[src/rtl/star_pkg.sv]
// star_pkg: shared encodings for the star/grill hide-show sequencer
package star_pkg;

    typedef enum logic [2:0] {
        ST_INIT    = 3'd0,
        ST_IDLE_UP = 3'd1,
        ST_IDLE_DN = 3'd2,
        ST_G_OPEN  = 3'd3,
        ST_S_MOVE  = 3'd4,
        ST_G_CLOSE = 3'd5,
        ST_STOP    = 3'd6,
        ST_FAULT   = 3'd7
    } state_t;

    typedef enum logic {
        DIR_HIDE = 1'b0,
        DIR_SHOW = 1'b1
    } dir_t;

    localparam logic [1:0] POS_UP  = 2'b00;
    localparam logic [1:0] POS_HID = 2'b01;
    localparam logic [1:0] POS_MID = 2'b10;
    localparam logic [1:0] POS_BAD = 2'b11;

    localparam logic [1:0] GRILL_CLOSED = 2'b00;
    localparam logic [1:0] GRILL_OPEN   = 2'b01;
    localparam logic [1:0] GRILL_MID    = 2'b10;
    localparam logic [1:0] GRILL_BAD    = 2'b11;

    function automatic logic is_motion(input state_t s);
        return s == ST_G_OPEN || s == ST_S_MOVE || s == ST_G_CLOSE;
    endfunction

endpackage

[src/rtl/star_motion_timer.sv]
// star_motion_timer: saturating per-phase cycle counter with expiry flag
//   i_clk, i_rst : clock, async active-high reset
//   i_clr        : restart the phase (takes priority over counting)
//   i_en         : count this cycle
//   o_expired    : counter has reached TMO_CYC-1
module star_motion_timer #(
    parameter int TMO_W   = 16,
    parameter int TMO_CYC = 50000
) (
    input  logic i_clk,
    input  logic i_rst,
    input  logic i_clr,
    input  logic i_en,
    output logic o_expired
);

    localparam logic [TMO_W-1:0] LAST = TMO_W'(TMO_CYC - 1);

    logic [TMO_W-1:0] cnt;

    always_ff @(posedge i_clk or posedge i_rst) begin
        if (i_rst)
            cnt <= '0;
        else if (i_clr)
            cnt <= '0;
        else if (i_en && cnt != '1)
            cnt <= cnt + 1'b1;
    end

    assign o_expired = cnt == LAST;

endmodule

[src/rtl/star_grill_sequencer.sv]
// star_grill_sequencer: hold-to-run hide/show sequencer for N stars behind one grill
//   i_clk, i_rst         : clock, async active-high reset
//   i_press / i_pull     : hide / show request, hold-to-run
//   i_grill_pos          : 00 closed, 01 open, 10 moving, 11 invalid
//   i_star_pos           : star i at [2i+1:2i], 00 up, 01 hidden, 10 moving, 11 invalid
//   o_grill_open/close   : grill motor drives
//   o_star_hide/show     : per-star drives
//   o_fault              : latched fault, cleared only by reset
//   o_state              : current state code
module star_grill_sequencer
    import star_pkg::*;
#(
    parameter int N_STAR  = 2,
    parameter int TMO_W   = 16,
    parameter int TMO_CYC = 50000
) (
    input  logic                i_clk,
    input  logic                i_rst,
    input  logic                i_press,
    input  logic                i_pull,
    input  logic [1:0]          i_grill_pos,
    input  logic [2*N_STAR-1:0] i_star_pos,
    output logic                o_grill_open,
    output logic                o_grill_close,
    output logic [N_STAR-1:0]   o_star_hide,
    output logic [N_STAR-1:0]   o_star_show,
    output logic                o_fault,
    output logic [2:0]          o_state
);

    state_t state_q, state_d;
    dir_t   dir_q, dir_d;
    logic   all_up, all_hid, any_bad, at_tgt, at_new, cmd_ok, expired, fault_now;
    logic   grill_open;
    logic [N_STAR-1:0] hide_d, show_d;

    assign grill_open = i_grill_pos == GRILL_OPEN;

    always_comb begin
        all_up  = 1'b1;
        all_hid = 1'b1;
        any_bad = i_grill_pos == GRILL_BAD;
        for (int i = 0; i < N_STAR; i++) begin
            all_up  = all_up  & (i_star_pos[2*i +: 2] == POS_UP);
            all_hid = all_hid & (i_star_pos[2*i +: 2] == POS_HID);
            any_bad = any_bad | (i_star_pos[2*i +: 2] == POS_BAD);
        end
    end

    assign at_tgt = dir_q == DIR_HIDE ? all_hid : all_up;
    assign cmd_ok = dir_q == DIR_HIDE ? i_press & ~i_pull : i_pull & ~i_press;

    // Idle states tolerate bad sensors; the check bites once motion is requested.
    assign fault_now = state_q != ST_IDLE_UP && state_q != ST_IDLE_DN &&
                       (any_bad || (state_q == ST_S_MOVE && !grill_open) ||
                        (is_motion(state_q) && expired));

    star_motion_timer #(.TMO_W(TMO_W), .TMO_CYC(TMO_CYC)) u_tmr (
        .i_clk     (i_clk),
        .i_rst     (i_rst),
        .i_clr     (state_d != state_q),
        .i_en      (is_motion(state_q)),
        .o_expired (expired)
    );

    always_ff @(posedge i_clk or posedge i_rst) begin
        if (i_rst) begin
            state_q <= ST_INIT;
            dir_q   <= DIR_HIDE;
        end else begin
            state_q <= state_d;
            dir_q   <= dir_d;
        end
    end

    always_comb begin
        state_d = state_q;
        dir_d   = dir_q;
        at_new  = 1'b0;
        case (state_q)
            ST_INIT:
                state_d = i_grill_pos != GRILL_CLOSED ? ST_STOP :
                          all_up ? ST_IDLE_UP : all_hid ? ST_IDLE_DN : ST_FAULT;
            ST_IDLE_UP:
                if (i_press && !i_pull) begin
                    state_d = ST_G_OPEN;
                    dir_d   = DIR_HIDE;
                end
            ST_IDLE_DN:
                if (i_pull && !i_press) begin
                    state_d = ST_G_OPEN;
                    dir_d   = DIR_SHOW;
                end
            ST_G_OPEN:
                state_d = !cmd_ok ? ST_STOP : grill_open ? ST_S_MOVE : ST_G_OPEN;
            ST_S_MOVE:
                state_d = !cmd_ok ? ST_STOP : at_tgt ? ST_G_CLOSE : ST_S_MOVE;
            ST_G_CLOSE:
                state_d = !cmd_ok ? ST_STOP :
                          i_grill_pos != GRILL_CLOSED ? ST_G_CLOSE :
                          dir_q == DIR_HIDE ? ST_IDLE_DN : ST_IDLE_UP;
            ST_STOP:
                // A lone button picks the direction; resume wherever the sensors say.
                if (i_press ^ i_pull) begin
                    dir_d   = i_press ? DIR_HIDE : DIR_SHOW;
                    at_new  = i_press ? all_hid : all_up;
                    state_d = at_new ? ST_G_CLOSE : grill_open ? ST_S_MOVE : ST_G_OPEN;
                end
            default:
                state_d = ST_FAULT;
        endcase
        if (fault_now)
            state_d = ST_FAULT;
    end

    always_comb begin
        hide_d = '0;
        show_d = '0;
        for (int i = 0; i < N_STAR; i++) begin
            hide_d[i] = state_d == ST_S_MOVE && grill_open && dir_d == DIR_HIDE &&
                        i_star_pos[2*i +: 2] != POS_HID;
            show_d[i] = state_d == ST_S_MOVE && grill_open && dir_d == DIR_SHOW &&
                        i_star_pos[2*i +: 2] != POS_UP;
        end
    end

    always_ff @(posedge i_clk or posedge i_rst) begin
        if (i_rst) begin
            o_grill_open  <= 1'b0;
            o_grill_close <= 1'b0;
            o_star_hide   <= '0;
            o_star_show   <= '0;
            o_fault       <= 1'b0;
        end else begin
            o_grill_open  <= state_d == ST_G_OPEN;
            o_grill_close <= state_d == ST_G_CLOSE;
            o_star_hide   <= hide_d;
            o_star_show   <= show_d;
            o_fault       <= state_d == ST_FAULT;
        end
    end

    assign o_state = state_q;

endmodule

[config.mk]
export PLATFORM = ihp-sg13g2
export DESIGN_NAME = star_grill_sequencer
export DESIGN_NICKNAME = d
export VERILOG_FILES = /design/src/rtl/star_pkg.sv /design/src/rtl/star_motion_timer.sv /design/src/rtl/star_grill_sequencer.sv
export SDC_FILE = /design/constraint.sdc
export NUM_CORES = 1
export LEC_CHECK = 0
export ABC_CLOCK_PERIOD_IN_PS = 1670
export BUFFER_PORTS_ARGS = -buffer_cell sg13g2_buf_2
export CORE_MARGIN = 22
export CORE_UTILIZATION = 40
export CTS_BUF_LIST = sg13g2_buf_8
export CTS_CLUSTER_DIAMETER = 60
export DETAILED_ROUTE_END_ITERATION = 6
export PLACE_DENSITY_LB_ADDON = 0.1
export SYNTH_ARGS = -nofsm -noshare
export SYNTH_HDL_FRONTEND = slang
export SYNTH_SLANG_ARGS = --single-unit
export TNS_END_PERCENT = 5
[constraint.sdc]
create_clock -name i_clk -period 1.67 [get_ports i_clk]
set_input_delay 0 -clock i_clk [delete_from_list [all_inputs] [get_ports i_clk]]
set_output_delay 0 -clock i_clk [all_outputs]
set_load 0.05 [all_outputs]
==> results.cfg, run 1 <==
[setup_path]
critPathKind = reg -> reg
slowest_stage = dfrbpq_1
crit_arrival_ns = 1.59
max_stage_delay_ns = 0.25
cp_max_fo = 7
path_cells = nand3b_1 > buf_2 > a21oi_2 > a22oi_1 > nand3b_1 > or3_1 > a22oi_1 > buf_1 > and4_1
critPathCaptureType = register
start_kind = register
required_ns = 1.70

[synthesis]
synth_top_cell_by_area = dfrbpq_1
synth.most_common_cell = dfrbpq_1
avgSynthCellArea_um2 = 15.5
synth_fp_nets = 236
synth.top_cell.area_share_pct = 37.7
synth_seq_cells = 27
synth_cells = 226
synth_commonest_cells = dfrbpq_1 (27), nand2_1 (17), o21ai_1 (14)
ys.flop_type = dfrbpq_1
ys_top_cells_by_area = dfrbpq_1 (38%), and3_1 (4.7%), xor2_1 (3.7%)
yosys_warnings = 1
netlist_area_mm2 = 0.00351
synth_cell_type_count = 37
ys_seq_area_share_pct = 37.7

[place]
port_buffers = 19
place_congestion = 0.499
dp_hpwl_um = 5120

[global_routing]
antenna_found_initial = 0
first_global_vias = 1731
grt_usage_pct = 4.73
grt_pass1_wl_um = 10300
grt.overflow.total = 0
grt_max_degree = 9

[timing]
maxSlewHeadroom_pct = 90.1
slew_viol_final = 0
tightest_slew_ns = 0.247
setup_tns_ns = 0
fmax_ghz = 0.639
rsz0062_at_grt = no
post-route-period-util_pct = 93.7
drv_fanout = 0
period_needed_ns = 1.56
skew_ns = 0.00163
setup_violations = 0
final-hold-violation-count = 0

[pwr]
leakagePower_uw = 0.301
p_per_area_mw_per_mm2 = 677
peakVddDrop_v = 0.00763

[die]
rows = 24
core_mm2 = 0.00845
die_y_um = 138
fp.dieW_um = 138
start_util_pct = 41.5
tap_cells = 0
die-area_mm2 = 0.0189
io_pins = 20

[drt]
vias = 1736
ant_nets = 0
via_per_inst = 6.58
route.detailed.wl_per_inst_um = 24.5
drt_iter0_drc = 86
drc = 0
first_pass_iters = 4
drt-total-wl_um = 6480

[outcome]
outcome = finished, final reports clean

[final_layout]
antennaDiodeCount = 0
synthToLayoutAreaGrowth_pct = 8.85
fill_cells = 540
drive_gt1_share_pct = 17.0
fin_util_pct = 45.2
nets = 275

[hold_path]
hold_class = in -> reg

[cts]
cts_buffer_depth = 2
clk_pin_slew_ns = 0.03
clock_latency_ns = 0.14
cts_buffers = 5
cts_tree = done
h-tree-depth = 2
cts_sinks = 27
ctsRootBufferMaster = buf_8
hold_buffers = 0

[run]
cap_violations = 0
## sequential cells by signal, summed over array words and instances (netlist names)
register and cells:
u_tmr.cnt 16, o_star_show 2, dir_q 1, o_fault 1, o_grill_open 1, o_grill_close 1
o_star_hide 2, o_state 3
## report_power, final
| part | switching [uW] | internal (uW) |
|---|---|---|
| registers | 49.3 | 1000 |
| logic | 719 | 434 |
| clock network | 156 | 223 |
## worst max-delay path: cells and delay by family, from the launching register on
kind,cells,cell delay (ns)
and+or+nand+nor,4,0.59
DFF,1,0.25
AOI/OAI and AO/OA,3,0.36
buffers and inverters,2,0.26
## routing by layer
layer | vias to the layer above | GRT usage [%] | wire length (um)
Metal5 | - | 0 | 0
Metal2 | 806 | 11.2 | 3280
Metal4 | 0 | 0 | 81
Metal3 | 15 | 8.08 | 3120
Metal1 | 915 | - | -
## metrics by stage
stage	cells	hold WS, ns	setup slack [ns]	power [uW]	area (um^2)
floorplan	226	0.108	0.127	1950	3510
global placement	257	0.208	0.0669	2210	3680
detailed placement	257	0.211	0.0661	2190	3680
CTS	263	0.0544	0.0475	2580	3810
global route	264	0.0732	0.0115	2720	3820
finish	264	0.0657	0.106	2580	3820
## final timing paths
check / from / end / slack [ns] / cells after the start
min in group asynchronous: i_rst / u_tmr.cnt[15] / 0.25 / 2
min reg2reg: u_tmr.cnt[5] / u_tmr.cnt[5] / 0.37 / 2
max reg2reg: o_state[2] / u_tmr.cnt[9] / 0.11 / 9
min: i_star_pos[0] / o_star_hide[0] / 0.07 / 2
max: o_state[2] / u_tmr.cnt[9] / 0.11 / 9
max in group asynchronous: i_rst / u_tmr.cnt[4] / 0.98 / 4
## layout make-up
type,instances,area (um^2),share of cell area [%]
clock buffers,5,118,3.09
clock inverters,1,5.44,0.143
inverters,10,54.4,1.43
multi-input cells,180,1940,50.9
flip-flops and latches,27,1320,34.6
repair buffers,41,374,9.79
## placed cells by master, fill, tap and decap left out, types with 8 or more instances in the layout
master / count
a21oi_1: 11
a22oi_1: 9
and2_1: 13
and3_1: 13
buf_1: 15
buf_2: 24
dfrbpq_1: 27
inv_1: 11
nand2_1: 17
nor2_1: 8
nor3_1: 11
o21ai_1: 14
xor2_1: 9
## cell families (layout without fill, tap and decap cells)
logic type	after synthesis	in the layout	synth area share [%]
AND/OR/NAND/NOR	119	119	35.2
AO/OA/AOI/OAI	48	48	14.7
flip-flops	27	27	37.7
buffers and inverters	19	57	6.88
XOR/XNOR	12	12	4.97
multiplexers	1	1	0.517
## what timing repair did
action / 4_1_cts / 5_1_grt
setup endpoints to repair: 0 / 16
setup buffers: 0 / 1
gates resized for setup: 0 / 2
Power figures use the tool's default switching activity.
==> run 2: changes to the inputs <==
--- a/config.mk
+++ b/config.mk
@@ -5,6 +5,7 @@
 export SDC_FILE = /design/constraint.sdc
 export NUM_CORES = 1
 export LEC_CHECK = 0
+export ABC_AREA = 1
 export ABC_CLOCK_PERIOD_IN_PS = 1670
 export BUFFER_PORTS_ARGS = -buffer_cell sg13g2_buf_2
 export CORE_MARGIN = 22
==> results.cfg, run 2 <==
[setup_path]
r2r_slack_ns = 0.12
r2r_end = u_tmr.cnt[8]
start_kind = register
crit_top_cell = nand3_1
crit_buf_inv = 3
ff2ff_path_depth = 13
crit_end = u_tmr.cnt[8]
max_stage_delay_ns = 0.20
critPathKind = reg -> reg
crit_family = simple AND/OR/NAND/NOR gates
crit_start = o_state[1]
required_ns = 1.70
r2r-start = o_state[1]
path_cells = buf_2 > nand3_1 > nand3_1 > nand3_1 > nand2_1 > nand2_2 > nand2_2 > xnor2_1 > nor2b_2 > buf_2 > buf_8 > nand3_1 > nand2_1
path_depth = 13
crit_arrival_ns = 1.58
critPathCaptureType = register
slowest_stage = dfrbpq_2
cp_max_fo = 8

[outcome]
outcome = finished, final reports clean

[cts]
hold_buffers = 0
cts_sinks = 27
clk_pin_slew_ns = 0.03
ctsRootBufferMaster = buf_8
h-tree-depth = 2
cts_tree = done
clock_latency_ns = 0.15
cts_buffer_depth = 2
cts_buffers = 5

[pwr]
leakagePower_uw = 0.259
p_per_area_mw_per_mm2 = 451
peakVddDrop_v = 0.00388

[synthesis]
synth_cells = 256
avgSynthCellArea_um2 = 12.9
synth_cell_type_count = 21
netlist_area_mm2 = 0.00331
ys_top_cells_by_area = dfrbpq_1 (40%), nand3_1 (14%), nand2_1 (12%)
synth_commonest_cells = nand2_1 (54), nand3_1 (50), nor2_1 (37)
synth_top_cell_by_area = dfrbpq_1
ys.flop_type = dfrbpq_1
synth.top_cell.area_share_pct = 40.0
synth_fp_nets = 266
yosys_warnings = 1
ys_seq_area_share_pct = 40.0
synth.most_common_cell = nand2_1
synth_seq_cells = 27

[die]
start_util_pct = 42.0
core_mm2 = 0.00789
rows = 23
die-area_mm2 = 0.0182
tap_cells = 0
io_pins = 20
die_y_um = 135
fp.dieW_um = 135

[final_layout]
largest-register = u_tmr.cnt
fill_cells = 498
largest_reg_flops = 16
stdcell_count = 319
nets = 330
final_cell_mix = nand3_1 (50), nand2_1 (45), buf_1 (35)
drive_gt1_share_pct = 20.1
synthToLayoutAreaGrowth_pct = 18.4
final_common_cell = nand3_1
register_area_mm2 = 0.00133
antennaDiodeCount = 0
multiInputGateArea_mm2 = 0.00174
fin_util_pct = 49.7

[drt]
via_per_inst = 5.34
route.detailed.wl_per_inst_um = 18.0
ant_nets = 0
drc = 0
drt-total-wl_um = 5740
first_pass_iters = 4
drt_iter0_drc = 51
vias = 1702

[place]
place_congestion = 0.475
port_buffers = 19
dp_hpwl_um = 4610
post-place-cells = 304

[global_routing]
first_global_vias = 1688
antenna_found_initial = 0
grt_max_degree = 9
grt_usage_pct = 4.55
grt.overflow.total = 0
grt_pass1_wl_um = 9370

[timing]
tightest_slew_ns = 0.224
skew_ns = 0.00250
final-hold-violation-count = 0
maxSlewHeadroom_pct = 91.1
drv_fanout = 0
post-route-period-util_pct = 92.9
rsz0062_at_grt = yes
slew_viol_final = 0
setup_violations = 0
period_needed_ns = 1.55
fmax_ghz = 0.645

[hold_path]
hold_class = in -> reg
holdCritStartpoint = i_star_pos[0]

[run]
cap_violations = 0
[run 2: area by class of cell]
class                           instances  area share [%]
Timing Repair Buffer                   62            13.8
Multi-Input combinational cell        192            44.4
Clock inverter                          1           0.139
Clock buffer                            5            3.01
Inverter                               32            4.68
Sequential cell                        27            34.0
[run 2: worst min-delay path, stage by stage]
cell    delay, ns
buf_2        0.06
nor2_1       0.05
nor2_1       0.06
[run 2: per-layer routing]
layer / GRT usage [%] / vias up / wire length (um)
Metal1: - / 973 / -
Metal2: 11.0 / 714 / 3020
Metal3: 7.65 / 13 / 2650
Metal4: 0 / 2 / 64
Metal5: 0 / - / 3
[run 2: how the worst min path moves through the flow]
stage / depth (start not counted) / endpoint
CTS: 3 / o_star_show[1]
finish: 3 / o_star_show[0]
global route: 3 / o_star_show[0]
floorplan: 2 / o_star_show[0]
global placement: 3 / o_star_show[1]
detailed placement: 3 / o_star_show[1]
[run 2: power by group]
group	internal [uW]	switching, uW	total, uW
Clock	223	155	378
Sequential	932	28.1	960
Combinational	181	248	429
Total	1340	431	1770
[run 2: kinds of logic after synthesis]
kind of cell | count (synthesis) | share of synthesized area, %
XOR/XNOR | 9 | 3.95
AND/OR/NAND/NOR | 171 | 43.9
flip-flops | 27 | 40.0
AO/OA/AOI/OAI | 12 | 3.29
buffers and inverters | 37 | 8.94
[run 2: what timing repair did]
action / in CTS / in global routing
setup endpoints to repair: 0 / 15
setup buffers: 0 / 9
resized for setup: 0 / 23
endpoints found under the hold margin: 0 / 0
[run 2: per-stage QoR]
stage | TNS, ns | hold slack, ns | total power (uW) | cell area [um^2] | setup WS (ns)
floorplan | 0 | 0.145 | 1270 | 3310 | 0.00596
global placement | 0 | 0.244 | 1360 | 3660 | 0.0880
detailed placement | 0 | 0.248 | 1360 | 3660 | 0.0626
CTS | 0 | 0.0933 | 1750 | 3780 | 0.0444
global route | -0.172 | 0.120 | 1850 | 3920 | -0.0321
finish | 0 | 0.0939 | 1770 | 3920 | 0.119
